<file path="src/rtl/ps2_tx_scheduler_if.sv">
// ps2_tx_scheduler_if
// Groups the key-code input, the secondary message handshake, the uart_tx
// drive signals and the status outputs of ps2_tx_scheduler.
//   i_code / i_code_valid     key code strobe from ps2_interpreter
//   i_msg_data / i_msg_valid  secondary byte request (held until accepted)
//   o_msg_ready               secondary byte accepted when valid && ready
//   o_tx_data / o_tx_send     byte and one-cycle send strobe to uart_tx
//   o_busy, o_fifo_count      activity and FIFO occupancy
//   o_overflow/i_clr_overflow sticky key-code drop flag and its clear
// master: the side that drives requests; slave: the scheduler.
interface ps2_tx_scheduler_if #(
    parameter int FIFO_DEPTH = 8
);
    localparam int CW = $clog2(FIFO_DEPTH) + 1;

    logic [7:0]    i_code;
    logic          i_code_valid;
    logic [7:0]    i_msg_data;
    logic          i_msg_valid;
    logic          o_msg_ready;
    logic [7:0]    o_tx_data;
    logic          o_tx_send;
    logic          o_busy;
    logic [CW-1:0] o_fifo_count;
    logic          o_overflow;
    logic          i_clr_overflow;

    modport master (
        output i_code, i_code_valid, i_msg_data, i_msg_valid, i_clr_overflow,
        input  o_msg_ready, o_tx_data, o_tx_send, o_busy, o_fifo_count, o_overflow
    );

    modport slave (
        input  i_code, i_code_valid, i_msg_data, i_msg_valid, i_clr_overflow,
        output o_msg_ready, o_tx_data, o_tx_send, o_busy, o_fifo_count, o_overflow
    );
endinterface

</file>
<file path="src/rtl/ps2_tx_scheduler.sv">
// ps2_tx_scheduler
// Buffers key codes in a circular FIFO and arbitrates uart_tx between the
// key-code stream and a secondary message requester. uart_tx has no busy
// output, so every frame is self-timed with a down-counter before the next
// send strobe is allowed.
// Ports:
//   i_clk  system clock
//   i_rst  asynchronous reset, active-high
//   bus    ps2_tx_scheduler_if.slave (code/msg inputs, tx outputs, status)
//
// state  | meaning
// IDLE   | line free; launch FIFO head or secondary byte if one is granted
// LAUNCH | o_tx_send is high this cycle; load frame timer
// WAIT   | frame (plus gap) in flight; count down to zero
module ps2_tx_scheduler #(
    parameter int CLKS_PER_BIT = 434,
    parameter int FRAME_BITS   = 10,
    parameter int GAP_CLKS     = 2,
    parameter int FIFO_DEPTH   = 8
) (
    input  logic                 i_clk,
    input  logic                 i_rst,
    ps2_tx_scheduler_if.slave    bus
);
    localparam int T_WAIT = CLKS_PER_BIT * FRAME_BITS + GAP_CLKS;
    localparam int CNT_W  = $clog2(T_WAIT + 1);
    localparam int AW     = $clog2(FIFO_DEPTH);
    localparam int CW     = AW + 1;

    typedef enum logic [1:0] {ST_IDLE, ST_LAUNCH, ST_WAIT} state_t;

    state_t          state_q, state_d;
    logic [CNT_W-1:0] cnt_q, cnt_d;
    logic [AW-1:0]   wr_ptr_q, wr_ptr_d;
    logic [AW-1:0]   rd_ptr_q, rd_ptr_d;
    logic [CW-1:0]   count_q, count_d;
    logic [7:0]      tx_data_q, tx_data_d;
    logic            tx_send_q, tx_send_d;
    logic            overflow_q, overflow_d;
    logic            last_msg_q, last_msg_d;   // 1: last grant went to the secondary requester
    logic [7:0]      mem [FIFO_DEPTH];

    logic fifo_empty, fifo_full, fifo_grant, msg_ready, msg_take;
    logic push_ok, drop;

    always_comb begin
        fifo_empty = (count_q == '0);
        fifo_full  = (count_q == CW'(FIFO_DEPTH));
        // Grant depends on state, occupancy and pointer only, so o_msg_ready
        // never combinationally depends on i_msg_valid.
        fifo_grant = (state_q == ST_IDLE) && !fifo_empty && (last_msg_q || !bus.i_msg_valid);
        msg_ready  = (state_q == ST_IDLE) && (fifo_empty || !last_msg_q);
        msg_take   = bus.i_msg_valid && msg_ready && !fifo_grant;
        // A pop in the same cycle frees the slot, so a push at full still lands.
        push_ok    = bus.i_code_valid && (!fifo_full || fifo_grant);
        drop       = bus.i_code_valid && fifo_full && !fifo_grant;
    end

    always_comb begin
        state_d    = state_q;
        cnt_d      = cnt_q;
        tx_data_d  = tx_data_q;
        tx_send_d  = 1'b0;
        last_msg_d = last_msg_q;
        case (state_q)
            ST_IDLE: begin
                if (fifo_grant) begin
                    tx_data_d  = mem[rd_ptr_q];
                    tx_send_d  = 1'b1;
                    last_msg_d = 1'b0;
                    state_d    = ST_LAUNCH;
                end else if (msg_take) begin
                    tx_data_d  = bus.i_msg_data;
                    tx_send_d  = 1'b1;
                    last_msg_d = 1'b1;
                    state_d    = ST_LAUNCH;
                end
            end
            ST_LAUNCH: begin
                cnt_d   = CNT_W'(T_WAIT - 1);
                state_d = ST_WAIT;
            end
            ST_WAIT: begin
                if (cnt_q == '0) begin
                    state_d = ST_IDLE;
                end else begin
                    cnt_d = cnt_q - 1'b1;
                end
            end
            default: begin
                state_d = ST_WAIT;
                cnt_d   = CNT_W'(T_WAIT);
            end
        endcase
    end

    always_comb begin
        wr_ptr_d = wr_ptr_q;
        rd_ptr_d = rd_ptr_q;
        count_d  = count_q;
        if (push_ok) wr_ptr_d = wr_ptr_q + 1'b1;
        if (fifo_grant) rd_ptr_d = rd_ptr_q + 1'b1;
        case ({push_ok, fifo_grant})
            2'b10:   count_d = count_q + 1'b1;
            2'b01:   count_d = count_q - 1'b1;
            default: count_d = count_q;
        endcase
        // Set wins over clear so a drop coincident with a clear is not lost.
        if (drop) begin
            overflow_d = 1'b1;
        end else if (bus.i_clr_overflow) begin
            overflow_d = 1'b0;
        end else begin
            overflow_d = overflow_q;
        end
    end

    always_ff @(posedge i_clk or posedge i_rst) begin
        if (i_rst) begin
            state_q    <= ST_WAIT;
            cnt_q      <= CNT_W'(T_WAIT);
            wr_ptr_q   <= '0;
            rd_ptr_q   <= '0;
            count_q    <= '0;
            tx_data_q  <= '0;
            tx_send_q  <= 1'b0;
            overflow_q <= 1'b0;
            last_msg_q <= 1'b1;
        end else begin
            state_q    <= state_d;
            cnt_q      <= cnt_d;
            wr_ptr_q   <= wr_ptr_d;
            rd_ptr_q   <= rd_ptr_d;
            count_q    <= count_d;
            tx_data_q  <= tx_data_d;
            tx_send_q  <= tx_send_d;
            overflow_q <= overflow_d;
            last_msg_q <= last_msg_d;
        end
    end

    // Storage needs no reset; occupancy and pointers define what is valid.
    always_ff @(posedge i_clk) begin
        if (push_ok) mem[wr_ptr_q] <= bus.i_code;
    end

    assign bus.o_msg_ready  = msg_ready;
    assign bus.o_tx_data    = tx_data_q;
    assign bus.o_tx_send    = tx_send_q;
    assign bus.o_busy       = (state_q != ST_IDLE) || !fifo_empty;
    assign bus.o_fifo_count = count_q;
    assign bus.o_overflow   = overflow_q;
endmodule
</file>
<file path="src/flat_wrapper.sv">
// flat-port wrapper written by rule: the top's interface ports become plain ports
module ps2_tx_scheduler_flat 
#(
    parameter int CLKS_PER_BIT = 434,
    parameter int FRAME_BITS   = 10,
    parameter int GAP_CLKS     = 2,
    parameter int FIFO_DEPTH   = 8
)
  (i_clk, i_rst, bus_i_code, bus_i_code_valid, bus_i_msg_data, bus_i_msg_valid, bus_i_clr_overflow, bus_o_msg_ready, bus_o_tx_data, bus_o_tx_send, bus_o_busy, bus_o_fifo_count, bus_o_overflow);
  ps2_tx_scheduler_if #(.FIFO_DEPTH(FIFO_DEPTH)) bus_i ();
  input  logic i_clk;
  input  logic i_rst;
  input wire logic [$bits(bus_i.i_code)-1:0] bus_i_code;
  input wire logic [$bits(bus_i.i_code_valid)-1:0] bus_i_code_valid;
  input wire logic [$bits(bus_i.i_msg_data)-1:0] bus_i_msg_data;
  input wire logic [$bits(bus_i.i_msg_valid)-1:0] bus_i_msg_valid;
  input wire logic [$bits(bus_i.i_clr_overflow)-1:0] bus_i_clr_overflow;
  output wire logic [$bits(bus_i.o_msg_ready)-1:0] bus_o_msg_ready;
  output wire logic [$bits(bus_i.o_tx_data)-1:0] bus_o_tx_data;
  output wire logic [$bits(bus_i.o_tx_send)-1:0] bus_o_tx_send;
  output wire logic [$bits(bus_i.o_busy)-1:0] bus_o_busy;
  output wire logic [$bits(bus_i.o_fifo_count)-1:0] bus_o_fifo_count;
  output wire logic [$bits(bus_i.o_overflow)-1:0] bus_o_overflow;
  assign bus_i.i_code = bus_i_code;
  assign bus_i.i_code_valid = bus_i_code_valid;
  assign bus_i.i_msg_data = bus_i_msg_data;
  assign bus_i.i_msg_valid = bus_i_msg_valid;
  assign bus_i.i_clr_overflow = bus_i_clr_overflow;
  assign bus_o_msg_ready = bus_i.o_msg_ready;
  assign bus_o_tx_data = bus_i.o_tx_data;
  assign bus_o_tx_send = bus_i.o_tx_send;
  assign bus_o_busy = bus_i.o_busy;
  assign bus_o_fifo_count = bus_i.o_fifo_count;
  assign bus_o_overflow = bus_i.o_overflow;
  ps2_tx_scheduler #(.CLKS_PER_BIT(CLKS_PER_BIT), .FRAME_BITS(FRAME_BITS), .GAP_CLKS(GAP_CLKS), .FIFO_DEPTH(FIFO_DEPTH)) u_core (.i_clk(i_clk), .i_rst(i_rst), .bus(bus_i));
endmodule
</file>
<file path="config.mk">
export PLATFORM = ihp-sg13g2
export DESIGN_NAME = ps2_tx_scheduler_flat
export DESIGN_NICKNAME = d
export VERILOG_FILES = /design/src/rtl/ps2_tx_scheduler_if.sv /design/src/rtl/ps2_tx_scheduler.sv /design/src/flat_wrapper.sv
export SDC_FILE = /design/constraint.sdc
export NUM_CORES = 1
export LEC_CHECK = 0
export BUFFER_PORTS_ARGS = -buffer_cell sg13g2_buf_2
export CORE_MARGIN = 20
export CORE_UTILIZATION = 65
export CTS_BUF_LIST = sg13g2_buf_2 sg13g2_buf_4 sg13g2_buf_8
export DETAILED_ROUTE_END_ITERATION = 8
export PLACE_DENSITY = 0.89
export SLEW_MARGIN = 30
export SYNTH_ARGS = -nofsm -noshare
export SYNTH_HDL_FRONTEND = slang
export SYNTH_SLANG_ARGS = --single-unit
export TNS_END_PERCENT = 5
</file>
<file path="constraint.sdc">
create_clock -name i_clk -period 2.05 [get_ports i_clk]
set_input_delay 0 -clock i_clk [delete_from_list [all_inputs] [get_ports i_clk]]
set_output_delay 0 -clock i_clk [all_outputs]
set_load 0.02 [all_outputs]
</file>
==> results of run 1 <==
## placed cells by master, fill, tap and decap left out, drive strengths merged
cell type	count
or4	3
nand2b	3
nand4	4
or2	1
nor2	21
nor3	12
xor2	4
nand2	22
o21ai	25
nand3	11
nor2b	6
nor4	1
inv	23
a22oi	1
a21oi	11
mux2	74
buf	74
xnor2	9
dlygate4sd3	20
dfrbpq	100
tiehi	64
and3	1
or3	2
a221oi	1
and2	7
nand3b	2
mux4	16
## where the power goes
group / switching, uW / internal [uW] / total (uW)
logic: 333 / 653 / 986
clock network: 474 / 606 / 1080
registers: 290 / 3570 / 3860
total: 1100 / 4830 / 5930
## worst reg2reg max path, stage delays in order (launching register included)
cell	delay (ps)
dfrbpq_1	260
nor2b_2	210
nand2_2	140
nand2_2	130
nand3_1	450
mux2_1	230
## stage by stage
step           setup slack [ps]  instances  total power [uW]  util [%]
6_report                    516        518              5930      79.7
5_1_grt                     374        518              6150      79.7
4_1_cts                     513        518              5950      79.7
3_5_place_dp                520        469              4860      73.5
3_3_place_gp                610        469              4790      73.5
2_1_floorplan               943        446              4610         -
## registers in the layout (all words and copies together) (netlist names)
signal / flops
u_core.bus.o_fifo_count: 4
u_core.state_q: 2
u_core.last_msg_q: 1
u_core.bus.o_tx_data: 8
u_core.wr_ptr_q: 3
u_core.rd_ptr_q: 3
u_core.cnt_q: 13
u_core.mem: 64
u_core.bus.o_tx_send: 1
u_core.bus.o_overflow: 1
## cells in the mapped netlist, drive strengths merged
library cell	number
nand2	22
mux2	74
xor2	4
nor4	1
inv	11
nand4	4
dfrbpq	100
xnor2	9
nor2b	6
tiehi	1
nand2b	3
and3	1
nor3	12
a21oi	11
nand3b	2
or2	1
and2	7
mux4	16
buf	34
or3	2
nand3	11
o21ai	25
or4	3
a221oi	1
a22oi	1
nor2	21
## routing by layer
layer / global-route usage (%) / up-vias / share of wire (%)
Metal4: 0.133 / 2 / 2.9
Metal1: - / 1632 / -
Metal2: 19.8 / 1395 / 52
Metal5: 0 / - / 0.015
Metal3: 12.2 / 59 / 45
## worst max path at each step
stage / end / slack, ps / from
after floorplan: u_core.cnt_q[11]$_DFFE_PP0P_ / 940 / u_core.cnt_q[0]$_DFFE_PP0P_
after global placement: u_core.mem[5][6]$_DFFE_PP_ / 610 / u_core.state_q[1]$_DFFE_PP1P_
after detailed placement: u_core.mem[5][0]$_DFFE_PP_ / 520 / u_core.state_q[1]$_DFFE_PP1P_
after CTS: u_core.mem[5][0]$_DFFE_PP_ / 510 / u_core.state_q[1]$_DFFE_PP1P_
after global routing: u_core.mem[5][7]$_DFFE_PP_ / 370 / u_core.state_q[1]$_DFFE_PP1P_
final: u_core.mem[5][0]$_DFFE_PP_ / 520 / u_core.state_q[1]$_DFFE_PP1P_
## logic make-up (layout without fill, tap and decap cells)
| logic type | count (synthesis) | after routing | share of synthesized area (%) |
|---|---|---|---|
| mux | 90 | 90 | 22.4 |
| simple gates | 96 | 96 | 9.99 |
| buf+inv | 45 | 117 | 4.84 |
| other cells | 1 | 64 | 0.0834 |
| flops | 100 | 100 | 56.3 |
| xor+xnor | 13 | 13 | 2.17 |
| compound gates | 38 | 38 | 4.17 |
## layout make-up
class                      instances  area (um2)  share of cell area (%)
sequential                       100        4900                    48.7
multi-input combinational        237        3370                    33.5
timing repair buffer              77         809                    8.04
tie                               64         464                    4.62
clock buffer                      17         392                    3.89
clock inverter                    12        65.3                   0.649
inverter                          11        61.7                   0.613
## timing repair
item,4_1_cts,5_1_grt
setup buffers,0,0
endpoints found under the hold margin,78,0
hold buffers,20,0
==> metrics.md, run 1 <==
| Metric | Value |
|---|---|
| Via density | `5.96` |
| Rows | `29` |
| Static leakage | `0.240 uW` |
| Clock H-tree levels | `4` |
| Port bufs | `36` |
| Most used cell along the critical path | `nand2_2` |
| Total CTS buffers | `17` |
| Synth warn | `1` |
| CP startpoint kind | `register` |
| Final Instance Area | `10100 um2` |
| Hold EP | `u_core.wr_ptr_q[0]$_DFFE_PP0P_` |
| Status | `finished with violations` |
| Min Clock Period, post-route | `1530 ps` |
| Hold Path Cell Cnt | `4` |
| Metal2 WL | `7110 um` |
| Hold WC Path Type | `in2reg` |
| Final setup fails | `0` |
| Critical Path End Type | `register` |
| Tapcells | `0` |
| Cell area after synthesis | `8700 um2` |
| Hold WS | `261 ps` |
| Final Net Count | `529` |
| Failing checks | `max-fanout violations` |
| Total Neg Setup Slack | `0 ps` |
| Metal3 routed WL | `6100 um` |
| DRT Pass-1 Iters | `4` |
| Final Slew Violations | `0` |
| Placed wire-length estimate | `9930 um` |
| Sequential area share after synthesis | `56.3%` |
| Cells along the critical path | `nor2b_2 -> nand2_2 -> nand2_2 -> nand3_1 -> mux2_1` |
| Clock-pin slew on the worst setup and hold paths | `40 ps` |
| Share of cells above drive strength 1 | `12.4%` |
| Residual DRC count | `0` |
| RSZ-0062 raised after global routing | `false` |
| Buf/Inv on CP | `0` |
| Unique cell type count in the Yosys netlist | `34` |
| Iteration-0 DRC Markers | `192` |
| Resize count post-CTS | `0` |
| CP delay by family, top | `simple AND/OR/NAND/NOR gates` |
| Hold Path Origin | `bus_i_code_valid` |
| Clock buffer depth | `2` |
| Die width | `156 um` |
| Total grt overflow | `0` |
| Area grow syn2layout | `15.7%` |
| CTS sink cnt | `100` |
| Fillers | `432` |
| Final wirelength | `13600 um` |
| Starting Density | `68.9%` |
| Vias | `3088` |
| Antenna Nets Post-Route | `0` |
| Final Skew | `5.30 ps` |
| Cell Pwr Density | `589 nW/um2` |
| Global Route Usage Sum | `7.81%` |
| Required @ worst endpoint | `2260 ps` |
| Critical-path top delay cell | `nand3_1` |
| Peak VDD IR | `6640 uV` |
| Period utilization | `74.9%` |
| FF-to-FF path depth | `5` |
| Cells after synthesis | `383` |
| Worst r2r src | `u_core.state_q[1]$_DFFE_PP1P_` |
| Metal4 wire length | `400 um` |
| Global-route wire length before repair | `21500 um` |
| Antenna diode count | `0` |
| Share of the synthesized area in the top cell type | `56.3%` |
| GP Congestion | `0.487` |
| Worst Tran Pin Value | `516 ps` |
| Root Driver | `buf_4` |
| Max Cap Viol | `0` |
| Yosys reg bits | `100` |
| Slew HR | `79.4%` |
| Wire length per cell | `26.3 um` |
| Area leader, netlist | `dfrbpq_1` |
| Hold Fails Final Rpt | `0` |
| Number of global-route vias before repair | `3293` |
| Initial antenna violation count | `0` |
| Worst R2R End | `u_core.mem[5][0]$_DFFE_PP_` |
| F_max | `652 MHz` |
| CTS tree | `built` |
| Max incr delay on CP | `450 ps` |
| CP Data Arrival Time | `1750 ps` |
| CP Class | `reg2reg` |
| Crit. path cell count | `5` |
| Ports | `37` |
| Max-fanout violation count | `1` |
| FF-to-FF setup slack | `520 ps` |
| Clock Latency Late Sink | `330 ps` |
| Core area | `12600 um2` |
| Largest net degree at the start of global routing | `17` |
| Die height | `156 um` |
| CP max FO | `8` |
| Die Area | `24200 um2` |
| Area contributors post-synth | `dfrbpq_1, mux2_1, mux4_1` |
| Syn Area/Cell | `22.7 um2` |
| Placed instance area | `9280 um2` |
No activity file was read; power rests on OpenSTA's default activity.
==> run 2, diff against run 1 <==
CORE_UTILIZATION = 55   (was 65)
PLACE_DENSITY = 0.8   (was 0.89)
clock period = 1.2 ns   (was 2.05 ns; I/O delays follow)
==> run 2 against run 1 <==
The run still ends with max-fanout violations unresolved. Hold slack hardly changed. Wire length is 2.8% higher. Sequential share of layout area is 1.4 points lower. Critical path type unchanged. Clock skew hardly changed. Critical endpoint is now u_core.mem[5][2]$_DFFE_PP_. Non-clock buffer count is 23 higher. Largest power group unchanged. Clock-buffer cell count stayed put. Critical path depth is 2 higher. Register-to-register slack worse by 470 ps.
==> metrics.md, run 2 (synthesis gave the netlist of run 1 again) <==
| Metric | Value |
|---|---|
| Status | `finished with violations (unchanged)` |
| Failing checks | `max-fanout violations (unchanged)` |
| Cells along the critical path | `nor3_2 -> and2_1 -> nand2_2 -> buf_8 -> nand3_1 -> buf_4 -> mux2_1 (was nor2b_2 -> nand2_2 -> nand2_2 -> nand3_1 -> mux2_1)` |
| Die Area | `27500 um2 (was 24200 um2)` |
| Clock-pin slew on the worst setup and hold paths | `40 ps (about the same)` |
| CP Class | `reg2reg (unchanged)` |
| CP Data Arrival Time | `1370 ps (was 1750 ps)` |
| Area grow syn2layout | `19.2% (was 15.7%)` |
| Worst Tran Pin Value | `252 ps (was 516 ps)` |
| CTS tree | `built (unchanged)` |
| RSZ-0062 raised after global routing | `true (was false)` |
| Clock Latency Late Sink | `340 ps (was 330 ps)` |
| Dpl cells | `489 (was 469)` |
| Die width | `166 um (was 156 um)` |
| Static leakage | `0.374 uW (was 0.240 uW)` |
| FF-to-FF path depth | `7 (was 5)` |
| Final Skew | `5.44 ps (was 5.30 ps)` |
| Min Clock Period, post-route | `1150 ps (was 1530 ps)` |
| Final wirelength | `14000 um (was 13600 um)` |
| Rows | `32 (was 29)` |
| Max FFs per register | `64 (unchanged)` |
| Number of global-route vias before repair | `3342 (was 3293)` |
| Starting Density | `57.4% (was 68.9%)` |
| Period utilization | `96.2% (was 74.9%)` |
| Clock buffer depth | `2 (unchanged)` |
| Cell Pwr Density | `985 nW/um2 (was 589 nW/um2)` |
| Antenna diode count | `0 (unchanged)` |
| Peak VDD IR | `15800 uV (was 6640 uV)` |
| Vias | `3129 (was 3088)` |
| Total Neg Setup Slack | `0 ps (unchanged)` |
| Die height | `166 um (was 156 um)` |
| Final Slew Violations | `0 (unchanged)` |
| Slew HR | `90.0% (was 79.4%)` |
| Tapcells | `0 (unchanged)` |
| Max incr delay on CP | `200 ps (was 450 ps)` |
| Hold Path Cell Cnt | `4 (unchanged)` |
| CP startpoint kind | `register (unchanged)` |
| Initial antenna violation count | `0 (unchanged)` |
| Iteration-0 DRC Markers | `168 (was 192)` |
| GP Congestion | `0.530 (was 0.487)` |
| Total grt overflow | `0 (unchanged)` |
| CP max FO | `8 (unchanged)` |
| Placed wire-length estimate | `10100 um (was 9930 um)` |
| Hold WC Path Type | `in2reg (unchanged)` |
| Clock H-tree levels | `4 (unchanged)` |
| Required @ worst endpoint | `1420 ps (was 2260 ps)` |
| Max Cap Viol | `0 (unchanged)` |
| Antenna Nets Post-Route | `0 (unchanged)` |
| Total CTS buffers | `17 (unchanged)` |
| Max-fanout violation count | `1 (unchanged)` |
| Port bufs | `36 (unchanged)` |
| Final Net Count | `552 (was 529)` |
| Wire length per cell | `25.9 um (was 26.3 um)` |
| Hold Fails Final Rpt | `0 (unchanged)` |
| Root Driver | `buf_4 (unchanged)` |
| Final setup fails | `0 (unchanged)` |
| CTS sink cnt | `100 (unchanged)` |
| Ports | `37 (unchanged)` |
| Via density | `5.78 (was 5.96)` |
| Largest Register | `u_core.mem (unchanged)` |
| F_max | `866 MHz (was 652 MHz)` |
| Residual DRC count | `0 (unchanged)` |
| Commonest non-fill, non-tap cell in the layout | `dfrbpq_1 (unchanged)` |
| Global Route Usage Sum | `6.92% (was 7.81%)` |
| Critical Path End Type | `register (unchanged)` |
| Global-route wire length before repair | `21900 um (was 21500 um)` |
| Finished Layout Cells | `541 (was 518)` |
| Hold WS | `262 ps (was 261 ps)` |
| DRT Pass-1 Iters | `4 (unchanged)` |
| Commonest non-fill, non-tap cells in the layout | `dfrbpq_1, mux2_1, tiehi (unchanged)` |
| Critical-path top delay cell | `dfrbpq_1 (was nand3_1)` |
| Share of cells above drive strength 1 | `15.2% (was 12.4%)` |
| Largest net degree at the start of global routing | `17 (unchanged)` |
| Core area | `15200 um2 (was 12600 um2)` |
[run 2: cell count changes in the layout (fill, tap and decap cells not counted)]
cell and delta:
buf_2 +8, dlygate4sd3_1 +1, buf_1 +4, buf_4 +5, buf_8 +5
[run 2: worst max-delay path, delay by kind of cell, from the launching register on]
family | cells | cell delay, ps
buf+inv | 2 | 240
flops | 1 | 200
mux | 1 | 180
simple gates | 4 | 410
[run 2: what timing repair did]
| action | in CTS | in global routing |
|---|---|---|
| hold buffers | 20 | 1 |
| gates resized for setup | 0 | 4 |
| endpoints found under the setup margin | 0 | 13 |
| setup buffers | 0 | 2 |
| hold endpoints to repair | 79 | 2 |
[run 2: stage by stage]
stage	power, uW	setup WS [ps]	area [um2]	util, %
2_1_floorplan	7870	93.1	9160	-
6_report	10200	45.5	10400	68.5
3_3_place_gp	8270	98.4	9530	62.9
3_5_place_dp	8360	43.3	9530	62.9
4_1_cts	10300	17.0	10300	68.1
5_1_grt	10600	-15.9	10400	68.5
[run 2: cell type report]
type                    count  area (um2)
flip-flops and latches    100        4900
fillers                   657        4780
multi-input cells         237        3370
repair buffers            100        1120
tie cells                  64         464
clock buffers              17         392
clock inverters            12        65.3
inverters                  11        61.7
[run 2: worst paths after layout]
kind	startpoint	end	slack, ps
max	u_core.bus.o_fifo_count[1]$_DFFE_PP0P_	u_core.mem[5][2]$_DFFE_PP_	50
max reg2reg	u_core.bus.o_fifo_count[1]$_DFFE_PP0P_	u_core.mem[5][2]$_DFFE_PP_	50
min in group asynchronous	i_rst	u_core.cnt_q[2]$_DFFE_PP1P_	400
max in group asynchronous	i_rst	u_core.bus.o_fifo_count[2]$_DFFE_PP0P_	500
min reg2reg	u_core.bus.o_tx_data[1]$_DFFE_PP0P_	u_core.bus.o_tx_data[1]$_DFFE_PP0P_	300
min	bus_i_code_valid	u_core.wr_ptr_q[0]$_DFFE_PP0P_	260
[run 2: where the power goes]
part	total, uW	switching, uW	internal [uW]
logic	1810	619	1190
clock network	1850	817	1040
registers	6550	448	6100
[run 2: layer usage]
| layer | routed length, um | vias to the layer above | global-route usage, % |
|---|---|---|---|
| Metal5 | 0 | - | 0 |
| Metal4 | 140 | 0 | 0 |
| Metal1 | - | 1676 | - |
| Metal3 | 5900 | 35 | 10.7 |
| Metal2 | 7950 | 1418 | 17.8 |
==> run 3, diff against run 2 <==
BUFFER_PORTS_ARGS = default   (was -buffer_cell sg13g2_buf_2)
CORE_ASPECT_RATIO = 0.9   (was default)
CORE_UTILIZATION = 63   (was 55)
DONT_BUFFER_PORTS = 1   (was default)
PLACE_DENSITY = 0.83   (was 0.8)
clock period = 1.07 ns   (was 1.2 ns; I/O delays follow)
==> run 3 against run 2 <==
The run ends with max-fanout violations, negative setup slack unresolved. Sequential cell count stayed put. Clock power rose by 13%. Design area is 0.58% higher.
==> metrics.md, run 3 (synthesis gave the netlist of run 1 again) <==
| Metric | Value |
|---|---|
| Peak VDD IR | `17300 uV (was 15800 uV)` |
| F_max | `875 MHz (was 866 MHz)` |
| Die Area | `24800 um2 (was 27500 um2)` |
| Hold Fails Final Rpt | `0 (unchanged)` |
| Commonest non-fill, non-tap cells in the layout | `dfrbpq_1, mux2_1, tiehi (unchanged)` |
| Hold Path Cell Cnt | `5 (was 4)` |
| CP Class | `reg2reg (unchanged)` |
| Final Net Count | `538 (was 552)` |
| FF-to-FF setup slack | `-70 ps (was 50 ps)` |
| Iteration-0 DRC Markers | `227 (was 168)` |
| Number of global-route vias before repair | `3387 (was 3342)` |
| Total CTS buffers | `17 (unchanged)` |
| Starting Density | `66.6% (was 57.4%)` |
| Global-route wire length before repair | `22900 um (was 21900 um)` |
| Finished Layout Cells | `527 (was 541)` |
| FF-to-FF path depth | `6 (was 7)` |
| Worst setup margin | `-73.3 ps (was 45.5 ps)` |
| Fillers | `461 (was 657)` |
| Share of cells above drive strength 1 | `14.8% (was 15.2%)` |
| Min Clock Period, post-route | `1140 ps (was 1150 ps)` |
| Worst Tran Pin Value | `255 ps (was 252 ps)` |
| Failing checks | `max-fanout violations, negative setup slack (was max-fanout violations)` |
| Final wirelength | `15300 um (was 14000 um)` |
| Clock buffer depth | `2 (unchanged)` |
| Antenna Nets Post-Route | `0 (unchanged)` |
| Die height | `151 um (was 166 um)` |
| Clock-pin slew on the worst setup and hold paths | `40 ps (about the same)` |
| Cell Pwr Density | `1110 nW/um2 (was 985 nW/um2)` |
| CP max FO | `3 (was 8)` |
| Worst r2r src | `u_core.bus.o_fifo_count[1]$_DFFE_PP0P_ (unchanged)` |
| Final Slew Violations | `0 (unchanged)` |
| Area grow syn2layout | `19.9% (was 19.2%)` |
| Tapcells | `0 (unchanged)` |
| Residual DRC count | `0 (unchanged)` |
| Initial antenna violation count | `0 (unchanged)` |
| Wire length per cell | `29.1 um (was 25.9 um)` |
| RSZ-0062 raised after global routing | `true (unchanged)` |
| Static leakage | `0.248 uW (was 0.374 uW)` |
| Ports | `37 (unchanged)` |
| Final Instance Area | `10400 um2 (about the same)` |
| Rows | `28 (was 32)` |
| Slew HR | `89.8% (was 90.0%)` |
| Placed instance area | `9410 um2 (was 9530 um2)` |
| Max-fanout violation count | `1 (unchanged)` |
| Clock Latency Late Sink | `330 ps (was 340 ps)` |
| Clock H-tree levels | `4 (unchanged)` |
| Final Skew | `5.20 ps (was 5.44 ps)` |
| Global Route Usage Sum | `8.10% (was 6.92%)` |
| Antenna diode count | `0 (unchanged)` |
| GP Congestion | `0.464 (was 0.530)` |
| Hold WC Path Type | `in2reg (unchanged)` |
| Largest Register | `u_core.mem (unchanged)` |
| Largest net degree at the start of global routing | `17 (unchanged)` |
| Via density | `6.21 (was 5.78)` |
| Design Power | `11600 uW (was 10200 uW)` |
| Status | `finished with violations (unchanged)` |
| Final setup fails | `26 (was 0)` |
| CTS tree | `built (unchanged)` |
| Hold EP | `u_core.bus.o_fifo_count[0]$_DFFE_PP0P_ (was u_core.wr_ptr_q[0]$_DFFE_PP0P_)` |
| Worst R2R End | `u_core.bus.o_tx_data[0]$_DFFE_PP0P_ (was u_core.mem[5][2]$_DFFE_PP_)` |
| Placed wire-length estimate | `10600 um (was 10100 um)` |
| Max FFs per register | `64 (unchanged)` |
| CP startpoint kind | `register (unchanged)` |
| Total grt overflow | `0 (unchanged)` |
| Die width | `164 um (was 166 um)` |
| Dpl cells | `468 (was 489)` |
| Required @ worst endpoint | `1270 ps (was 1420 ps)` |
| Port bufs | `0 (was 36)` |
| Hold Path Origin | `bus_i_msg_valid (was bus_i_code_valid)` |
| CP Data Arrival Time | `1340 ps (was 1370 ps)` |
| Max Cap Viol | `0 (unchanged)` |
| Root Driver | `buf_4 (unchanged)` |
| DRT Pass-1 Iters | `4 (unchanged)` |
| Critical Path End Type | `register (unchanged)` |
| Commonest non-fill, non-tap cell in the layout | `dfrbpq_1 (unchanged)` |
| CTS sink cnt | `100 (unchanged)` |
| Core area | `13100 um2 (was 15200 um2)` |
| Vias | `3274 (was 3129)` |
| Period utilization | `107% (was 96.2%)` |
## run 3: cell types whose count changed in the layout (fill, tap and decap cells not counted), sizes merged
cell         change
buf             -13
dlygate4sd3      -1
## run 3: worst max-delay path by stage
stage | end | startpoint | slack [ps]
after floorplan | u_core.mem[7][0]$_DFFE_PP_ | u_core.bus.o_fifo_count[1]$_DFFE_PP0P_ | 3
after global placement | u_core.bus.o_tx_data[4]$_DFFE_PP0P_ | u_core.bus.o_fifo_count[3]$_DFFE_PP0P_ | -20
after detailed placement | u_core.bus.o_fifo_count[1]$_DFFE_PP0P_ | u_core.state_q[1]$_DFFE_PP1P_ | -50
after CTS | u_core.cnt_q[10]$_DFFE_PP0P_ | u_core.cnt_q[3]$_DFFE_PP0P_ | -60
after global routing | u_core.bus.o_tx_data[0]$_DFFE_PP0P_ | u_core.bus.o_fifo_count[1]$_DFFE_PP0P_ | -130
final | u_core.bus.o_tx_data[0]$_DFFE_PP0P_ | u_core.bus.o_fifo_count[1]$_DFFE_PP0P_ | -70
## run 3: power breakdown
group | switching, uW | internal (uW) | total [uW]
clock | 931 | 1160 | 2090
sequential | 533 | 6850 | 7380
combinational | 730 | 1360 | 2090
## run 3: repair_timing
item,in CTS,in global routing
setup buffers,1,8
gates resized for setup,3,31
endpoints found under the hold margin,82,0
pin swaps,2,10
hold buffers,20,0
setup endpoints to repair,25,85
## run 3: metal layers
metal,global-route usage [%],routed length [um]
Metal5,0,0
Metal4,0.107,685
Metal3,12.1,6210
Metal2,21.1,8450
## run 3: layout make-up
| cell class | count | area, um2 | area share [%] |
|---|---|---|---|
| sequential | 100 | 4910 | 47.0 |
| tie | 64 | 464 | 4.45 |
| inverter | 11 | 61.7 | 0.591 |
| clock buffer | 17 | 392 | 3.76 |
| timing repair buffer | 86 | 1090 | 10.5 |
| multi-input combinational | 237 | 3450 | 33.1 |
| clock inverter | 12 | 65.3 | 0.626 |
## run 3: through the flow
| step | setup WS [ps] | util [%] | hold slack (ps) | setup TNS, ps |
|---|---|---|---|---|
| 2_1_floorplan | 2.59 | - | 125 | 0 |
| 3_3_place_gp | -16.0 | 72.1 | 125 | -16.0 |
| 3_5_place_dp | -47.9 | 72.1 | 126 | -140 |
| 4_1_cts | -55.8 | 78.3 | 22.2 | -285 |
| 5_1_grt | -126 | 79.9 | 39.7 | -3740 |
| 6_report | -73.3 | 79.9 | 39.4 | -641 |
## run 3: worst max-delay path, cell delays in order (launching register included)
cell      delay [ps]
dfrbpq_2         190
or4_1            240
o21ai_1          200
buf_2            150
buf_8             80
nand2_1           70
o21ai_1           70
